===== src/rtl/fir_pkg.sv =====
// Shared constants and encodings for the 3-tap FIR MAC sequencer.
// Default coefficients are 1, 2 and 3.
package fir_pkg;
  localparam int DATA_W  = 8;
  localparam int COEFF_W = 8;
  localparam int TAPS    = 3;
  localparam int TAP_W   = 2;
  localparam int ACC_W   = DATA_W + COEFF_W + 2;

  typedef enum logic [1:0] {
    S_IDLE = 2'd0,
    S_MAC  = 2'd1,
    S_DONE = 2'd2
  } state_t;

  function automatic logic [COEFF_W-1:0] coef_default(
    input int i
  );
    return COEFF_W'(i + 1);
  endfunction
endpackage


===== src/rtl/fir_mac_unit.sv =====
// Registered multiply-accumulate with synchronous clear.
// sum is the value acc takes on the next enabled edge.
module fir_mac_unit
  import fir_pkg::*;
(
  input  logic               CLK,
  input  logic               RST,
  input  logic               clr,
  input  logic               en,
  input  logic [DATA_W-1:0]  a,
  input  logic [COEFF_W-1:0] b,
  output logic [ACC_W-1:0]   acc,
  output logic [ACC_W-1:0]   sum
);
  localparam int PW = DATA_W + COEFF_W;

  logic [PW-1:0] prod;

  assign prod = {{COEFF_W{1'b0}}, a} * {{DATA_W{1'b0}}, b};
  assign sum  = acc + {{(ACC_W-PW){1'b0}}, prod};

  always_ff @(posedge CLK or posedge RST) begin
    if (RST) begin
      acc <= '0;
    end else if (clr) begin
      acc <= '0;
    end else if (en) begin
      acc <= sum;
    end
  end
endmodule


===== src/rtl/fir_mac_sequencer.sv =====
// 3-tap FIR sequencer: one MAC per cycle over a shared multiplier,
// sample and result on valid/ready, runtime coefficient writes.
module fir_mac_sequencer
  import fir_pkg::*;
(
  input  logic               CLK,
  input  logic               RST,
  input  logic               in_valid,
  input  logic [DATA_W-1:0]  in_data,
  output logic               in_ready,
  input  logic               coef_we,
  input  logic [TAP_W-1:0]   coef_addr,
  input  logic [COEFF_W-1:0] coef_data,
  output logic               coef_ack,
  output logic               out_valid,
  output logic [ACC_W-1:0]   out_data,
  input  logic               out_ready,
  output logic               busy
);
  state_t state, state_nxt;

  logic [TAP_W-1:0]   tap;
  logic [DATA_W-1:0]  dl [TAPS];
  logic [COEFF_W-1:0] cf [TAPS];
  logic               accept;
  logic               retire;
  logic               mac_en;
  logic               last;
  logic [ACC_W-1:0]   mac_acc;
  logic [ACC_W-1:0]   mac_sum;

  assign last = (tap == TAP_W'(TAPS - 1));
  assign coef_ack = coef_we && (state != S_MAC)
                 && (coef_addr < TAP_W'(TAPS));

  always_comb begin
    state_nxt = state;
    in_ready  = 1'b0;
    busy      = 1'b0;
    mac_en    = 1'b0;
    accept    = 1'b0;
    retire    = 1'b0;
    unique case (state)
      S_IDLE: begin
        in_ready = 1'b1;
        accept   = in_valid;
        if (in_valid) state_nxt = S_MAC;
      end
      S_MAC: begin
        busy   = 1'b1;
        mac_en = 1'b1;
        if (last) state_nxt = S_DONE;
      end
      S_DONE: begin
        in_ready = out_ready;
        retire   = out_ready;
        accept   = in_valid && out_ready;
        if (out_ready) begin
          state_nxt = in_valid ? S_MAC : S_IDLE;
        end
      end
      default: state_nxt = S_IDLE;
    endcase
  end

  always_ff @(posedge CLK or posedge RST) begin
    if (RST) state <= S_IDLE;
    else     state <= state_nxt;
  end

  always_ff @(posedge CLK or posedge RST) begin
    if (RST) begin
      tap       <= '0;
      out_valid <= 1'b0;
      out_data  <= '0;
      for (int i = 0; i < TAPS; i++) begin
        dl[i] <= '0;
        cf[i] <= coef_default(i);
      end
    end else begin
      if (accept) begin
        dl[0] <= in_data;
        for (int i = 1; i < TAPS; i++) dl[i] <= dl[i-1];
        tap <= '0;
      end else if (mac_en) begin
        tap <= tap + 1'b1;
      end
      for (int i = 0; i < TAPS; i++) begin
        if (coef_ack && coef_addr == TAP_W'(i)) begin
          cf[i] <= coef_data;
        end
      end
      // final tap folds straight into the result register
      if (mac_en && last) begin
        out_data  <= mac_sum;
        out_valid <= 1'b1;
      end else if (retire) begin
        out_valid <= 1'b0;
      end
    end
  end

  fir_mac_unit u_mac (
    .CLK (CLK),
    .RST (RST),
    .clr (accept),
    .en  (mac_en),
    .a   (dl[tap]),
    .b   (cf[tap]),
    .acc (mac_acc),
    .sum (mac_sum)
  );
endmodule


===== config.mk =====
export PLATFORM = asap7
export DESIGN_NAME = fir_mac_sequencer
export DESIGN_NICKNAME = d
export VERILOG_FILES = /design/src/rtl/fir_pkg.sv /design/src/rtl/fir_mac_unit.sv /design/src/rtl/fir_mac_sequencer.sv
export SDC_FILE = /design/constraint.sdc
export NUM_CORES = 1
export LEC_CHECK = 0
export BUFFER_PORTS_ARGS = -buffer_cell BUFx2_ASAP7_75t_R
export CORE_ASPECT_RATIO = 1.4
export CORE_MARGIN = 0.5
export CORE_UTILIZATION = 60
export CORNER = TC
export DETAILED_ROUTE_END_ITERATION = 12
export GPL_ROUTABILITY_DRIVEN = 0
export PLACE_DENSITY_LB_ADDON = 0.25
export SYNTH_ARGS = -nofsm -noshare
export SYNTH_HDL_FRONTEND = slang
export SYNTH_SLANG_ARGS = --single-unit

===== constraint.sdc =====
# times in ps, capacitances in fF
create_clock -name CLK -period 1610 [get_ports CLK]
set_input_delay 322 -clock CLK [delete_from_list [all_inputs] [get_ports CLK]]
set_output_delay 322 -clock CLK [all_outputs]
set_load 5 [all_outputs]

==> results.cfg, run 1 <==
[clock_network]
path_clk_slew_ps = 32
clock_tree.buffer_depth = 2
post-cts-setup-buffers = 0
postCtsHoldBufs = 0
htreeDepth = 3
clock_latency_ps = 69
cts_num_sinks = 89
cts-buffers-inserted = 9
cts_tree = done
ctsResizeCount = 0
cts_root_buf = BUFx4

[timing]
drv_slew = 0
grt_setup_unrepaired = false
slew_headroom_pct = 34.50
finClkSkew_ps = 5.727
setup_viol = 0
min_period_ps = 978.3
worst_pin_slew_ps = 209.6
finalSetupTns_ps = 0
period_share_pct = 60.76
fmax_ghz = 1.022
timing_hold_violations_final = 0

[hold_path]
hp-class = flip-flop to flip-flop
min_path_cells = 1
whs_endpoint = out_data[0]$_DFFE_PP0P_
hp-start = out_data[0]$_DFFE_PP0P_

[route]
vias = 7002
drt_wl_total_mm = 2.024
drt_iter0_drc = 183
ant_nets = 0
wire_per_inst_um = 2.038
drc = 0
vias_per_cell = 7.051
dr.pass1.iters = 4

[cells_and_area]
final_common_cell = INVx1
antenna-diode-count = 0
final_nets = 944
drive_above_1_share_pct = 32.42
syn2layout_area_growth_pct = 8.973
final_cell_mix = INVx1 (97), NAND2x1 (89), DFFASRHQNx1 (89), TIEHIx1 (89), AND2x2 (69)

[die]
die_h_um = 16.61
start_util_pct = 61.33
num_io_pins = 45
dieArea_um2 = 201.9
design.core.area_um2 = 170.4
rows = 57
fp.dieW_um = 12.15

[yosys]
synth_adder_area_share_pct = 10.19
synth_comb_area_leader = simple AND/OR/NAND/NOR gates
syn_avg_cell_area_um2 = 0.1360
ys_seq_area_share_pct = 32.29
ys.flop_type = DFFASRHQNx1
ys_ff_latch = 89
synth_top_area_share_pct = 32.29
synth-compound-area-share_pct = 21.20
synthCells = 768
yosysWarnings = 1
synth-simple-area-share_pct = 21.70
syn-cell-area_um2 = 104.5
synth.distinct_cells = 42
async_flop_share_pct = 100.0
synthXorXnorAreaFrac_pct = 7.061
synth_top_area_cell = DFFASRHQNx1
yosys-top-cells-area = DFFASRHQNx1 (32%), FAx1 (9.2%), NAND2x1 (7.5%)

[run_status]
status = completed

[global_routing]
grt_pass1_vias = 6734
grt_max_degree = 51
gr-total-overflow = 0
grt_use_total_pct = 12.79
grt_pass1_wl_mm = 3.354

[critical_path]
critical-path-slowest-cell = DFFASRHQNx1
cp_common_cell = FAx1
r2r_cells = 18
path_class = flip-flop to flip-flop
timing.rr.end = u_mac.acc[16]$_DFFE_PP0P_
max_stage_delay_ps = 134
critical_path_required_ps = 1661
cp_num_buf_inv = 3
worstReg2RegStart = tap[0]$_DFFE_PP0P_
r2r_slack_ps = 632
setup.worst_path.start_class = flip-flop
cp-end-kind = flip-flop
critPathTopFamily = adder cells
path_cells = INVx3 -> OR3x1 -> NAND2x1 -> NAND2x1 -> FAx1 -> FAx1 -> INVx1 -> FAx1 -> INVx1 -> FAx1 -> MAJx2 -> OA221x2 -> OA31x2 -> OA31x2 -> OAI21x1 -> AO31x2 -> AO21x1 -> AO32x1
crit_arrival_ps = 1029
crit_fanout = 28

[placement]
dp_hpwl_mm = 1.609
io_buffer_count = 44

[job]
maxCapViolCount = 0
==> how the worst max path moves through the flow <==
| stage | startpoint | to | slack (ps) | depth (start not counted) |
|---|---|---|---|---|
| 5_1_grt | tap[0]$_DFFE_PP0P_ | u_mac.acc[16]$_DFFE_PP0P_ | 590 | 18 |
| 6_report | tap[0]$_DFFE_PP0P_ | u_mac.acc[16]$_DFFE_PP0P_ | 632 | 18 |
| 2_1_floorplan | tap[0]$_DFFE_PP0P_ | u_mac.acc[16]$_DFFE_PP0P_ | 811 | 20 |
| 3_5_place_dp | tap[0]$_DFFE_PP0P_ | u_mac.acc[16]$_DFFE_PP0P_ | 638 | 18 |
| 3_3_place_gp | tap[0]$_DFFE_PP0P_ | u_mac.acc[16]$_DFFE_PP0P_ | 669 | 18 |
| 4_1_cts | tap[0]$_DFFE_PP0P_ | u_mac.acc[16]$_DFFE_PP0P_ | 634 | 18 |
==> cell type report <==
cell class / instances / area [µm²]
Multi-Input combinational cell: 537 / 62.84
Fill cell: 877 / 56.51
Sequential cell: 89 / 33.74
Inverter: 101 / 4.549
Tie cell: 89 / 3.893
Timing Repair Buffer: 47 / 3.470
Tap cell: 114 / 3.324
Clock buffer: 10 / 1.123
Clock inverter: 6 / 0.9185
==> cell families (layout without fill, tap and decap cells) <==
family | count (synthesis) | count (layout)
AOI/OAI and AO/OA | 182 | 182
other | 1 | 89
DFF | 89 | 89
adders and majority gates | 55 | 55
xor gates and xnor gates | 46 | 46
and+or+nand+nor | 254 | 254
buffers and inverters | 141 | 164
==> synthesized netlist by cell type, drive strengths merged, types with 2 or more instances <==
cell type / n
INV: 101
AND2: 70
OA221: 2
AO22: 2
OA21: 52
XNOR2: 30
OR3: 26
OR2: 7
DFFASRHQN: 89
XOR2: 16
FA: 47
NAND2: 90
AOI22: 4
OAI21: 12
AND3: 38
OA22: 5
OA31: 7
BUF: 40
OA211: 8
AO21: 36
OR4: 4
AOI21: 24
AO32: 14
AO211: 7
AO221: 2
OAI22: 2
AO31: 4
NAND3: 3
MAJ: 8
NOR2: 14
==> metal layers <==
| layer | routed length [µm] | share of wire (%) | global-route usage, % | up-vias |
|---|---|---|---|---|
| M5 | 63 | 3.1 | 3.331 | 0 |
| M1 | - | - | - | 2541 |
| M3 | 1196 | 59 | 29.94 | 428 |
| M4 | 141 | 7.0 | 2.248 | 64 |
| M6 | 0 | 0 | 0 | 0 |
| M7 | 0 | 0 | 0 | - |
| M2 | 622 | 31 | 26.20 | 3969 |
==> sequential cells by signal (all words and copies together) (netlist names) <==
name,flops
out_data,18
dl,24
state,2
tap,2
cf,24
u_mac.acc,18
out_valid,1
==> stage by stage <==
step | area [µm²] | util, % | cells | setup WS (ps) | hold slack, ps
final | 113.9 | 66.83 | 993 | 631.7 | 55.90
after global routing | 113.9 | 66.83 | 993 | 589.6 | 58.08
after CTS | 113.9 | 66.83 | 993 | 634.4 | 56.31
after detailed placement | 111.8 | 65.63 | 977 | 637.7 | 57.73
after global placement | 111.8 | 65.63 | 977 | 668.9 | 56.72
after floorplan | 108.3 | - | 856 | 810.8 | 54.76
Power of run 1 is left out: the tool's default activity adds up to more than one toggle a clock period on the data nets, which glitch-free logic cannot reach.
==> inputs of run 2 (changes only) <==
--- a/config.mk
+++ b/config.mk
@@ -8,7 +8,7 @@
 export BUFFER_PORTS_ARGS = -buffer_cell BUFx2_ASAP7_75t_R
 export CORE_ASPECT_RATIO = 1.4
 export CORE_MARGIN = 0.5
-export CORE_UTILIZATION = 60
+export CORE_UTILIZATION = 56
 export CORNER = TC
 export DETAILED_ROUTE_END_ITERATION = 12
 export GPL_ROUTABILITY_DRIVEN = 0
==> constraint.sdc (replaced) <==
# times in ps, capacitances in fF
create_clock -name CLK -period 880 [get_ports CLK]
set_input_delay 176 -clock CLK [delete_from_list [all_inputs] [get_ports CLK]]
set_output_delay 176 -clock CLK [all_outputs]
set_load 5 [all_outputs]
==> results.cfg, run 2 (same netlist as run 1, synthesis figures left out) <==
[run_status]
status = completed

[clock_network]
postCtsHoldBufs = 0
cts_num_sinks = 89
cts_root_buf = BUFx4
cts_tree = done
clock_latency_ps = 67
clock_tree.buffer_depth = 2
cts-buffers-inserted = 9
htreeDepth = 3
path_clk_slew_ps = 31

[critical_path]
crit_fanout = 18
crit_arrival_ps = 909
critical_path_required_ps = 928
max_stage_delay_ps = 83
critical-path-slowest-cell = FAx1
cp_common_cell = FAx1
path_cells = BUFx3 -> AND2x2 -> AO21x1 -> OAI21x1 -> NAND2x1 -> FAx1 -> FAx1 -> XOR2x2 -> FAx1 -> INVx1 -> FAx1 -> MAJx2 -> OA221x2 -> OA31x2 -> OA31x2 -> OAI21x1 -> AO31x2 -> AO21x1 -> AO32x1
cp-end-kind = flip-flop
setup.worst_path.start_class = flip-flop
path_class = flip-flop to flip-flop

[route]
drc = 0
ant_nets = 0
highest_layer = M5
drt_wl_total_mm = 2.012
wl_m2_um = 643
wl_m4_um = 119
wire_per_inst_um = 1.988
wl_m3_mm = 1.192
drt_iter0_drc = 178
vias = 6968
vias_per_cell = 6.885
dr.pass1.iters = 4

[die]
rows = 59
dieArea_um2 = 215.3
design.core.area_um2 = 183.2
fp.dieW_um = 12.54
die_h_um = 17.16
start_util_pct = 57.02
num_io_pins = 45

[timing]
fin_ws_ps = 18.98
slew_headroom_pct = 32.55
finalSetupTns_ps = 0
finClkSkew_ps = 5.497
grt_setup_unrepaired = false
setup_viol = 0
period_share_pct = 97.84
fmax_ghz = 1.161
worst_pin_slew_ps = 215.8
min_period_ps = 861.0
drv_slew = 0
timing_hold_violations_final = 0

[cells_and_area]
syn2layout_area_growth_pct = 10.22
final_nets = 960
antenna-diode-count = 0
fin_util_pct = 62.85
drive_above_1_share_pct = 33.67
final_cell_mix = INVx1 (97), NAND2x1 (89), DFFASRHQNx1 (89), TIEHIx1 (89), AND2x2 (69)
largestRegisters = cf (24), dl (24)
final_common_cell = INVx1
fin_area_um2 = 115.2

[placement]
dp_hpwl_mm = 1.596
io_buffer_count = 44
placement.cell_area_um2 = 112.5
pre_cts_ws_ps = 3.955

[job]
maxCapViolCount = 0

[global_routing]
grt_use_total_pct = 11.76
gr-total-overflow = 0
grt_pass1_wl_mm = 3.310
grt_pass1_vias = 6703
grt_max_degree = 51

[hold_path]
hp-class = flip-flop to flip-flop
[run 2: worst max-delay path, delay by kind of cell (launching register included)]
kind | cells | cell delay [ps]
buffers and inverters | 2 | 83
flip-flops | 1 | 76
XOR/XNOR | 1 | 48
AO/OA/AOI/OAI | 9 | 264
AND/OR/NAND/NOR | 2 | 56
adder cells (fa/ha/maj) | 5 | 305
[run 2: worst paths after layout]
| kind | startpoint | end | slack (ps) | depth (start not counted) |
|---|---|---|---|---|
| worst max-delay path | tap[0]$_DFFE_PP0P_ | u_mac.acc[16]$_DFFE_PP0P_ | 19 | 19 |
| min in group asynchronous | RST | out_data[1]$_DFFE_PP0P_ | 131 | 2 |
| max in group asynchronous | RST | cf[16]$_DFFE_PP1P_ | 575 | 3 |
| worst min-delay path | out_data[0]$_DFFE_PP0P_ | out_data[0]$_DFFE_PP0P_ | 56 | 1 |
| worst max register to register | tap[0]$_DFFE_PP0P_ | u_mac.acc[16]$_DFFE_PP0P_ | 19 | 19 |
| worst min register to register | out_data[0]$_DFFE_PP0P_ | out_data[0]$_DFFE_PP0P_ | 56 | 1 |
[run 2: routing by layer]
metal  vias to the layer above  GRT usage, %
M3                         343         27.72
M6                           0             0
M4                          43         1.788
M5                           0         2.953
M2                        4008         24.27
M7                           -             0
M1                        2574             -
[run 2: what timing repair did]
action                     in CTS  in global routing
hold endpoints to repair        0                  0
setup buffers                   0                 10
resized for setup               0                  1
setup endpoints to repair       2                  9
pin swaps                       1                  9
[run 2: through the flow]
stage                     hold slack, ps  instances
after floorplan                    54.76        856
after global placement             56.74        987
after detailed placement           57.88        987
after CTS                          56.67       1002
after global routing               58.29       1012
final                              56.35       1012
[run 2: area by class of cell]
type | count | area [µm²]
inverter | 101 | 4.549
clock inverter | 5 | 0.6853
fill | 968 | 68.07
clock buffer | 10 | 1.123
multi-input combinational | 537 | 62.85
tap | 118 | 3.441
timing repair buffer | 63 | 4.870
tie | 89 | 3.893
sequential | 89 | 33.74
Power of run 2 is left out for the same reason.
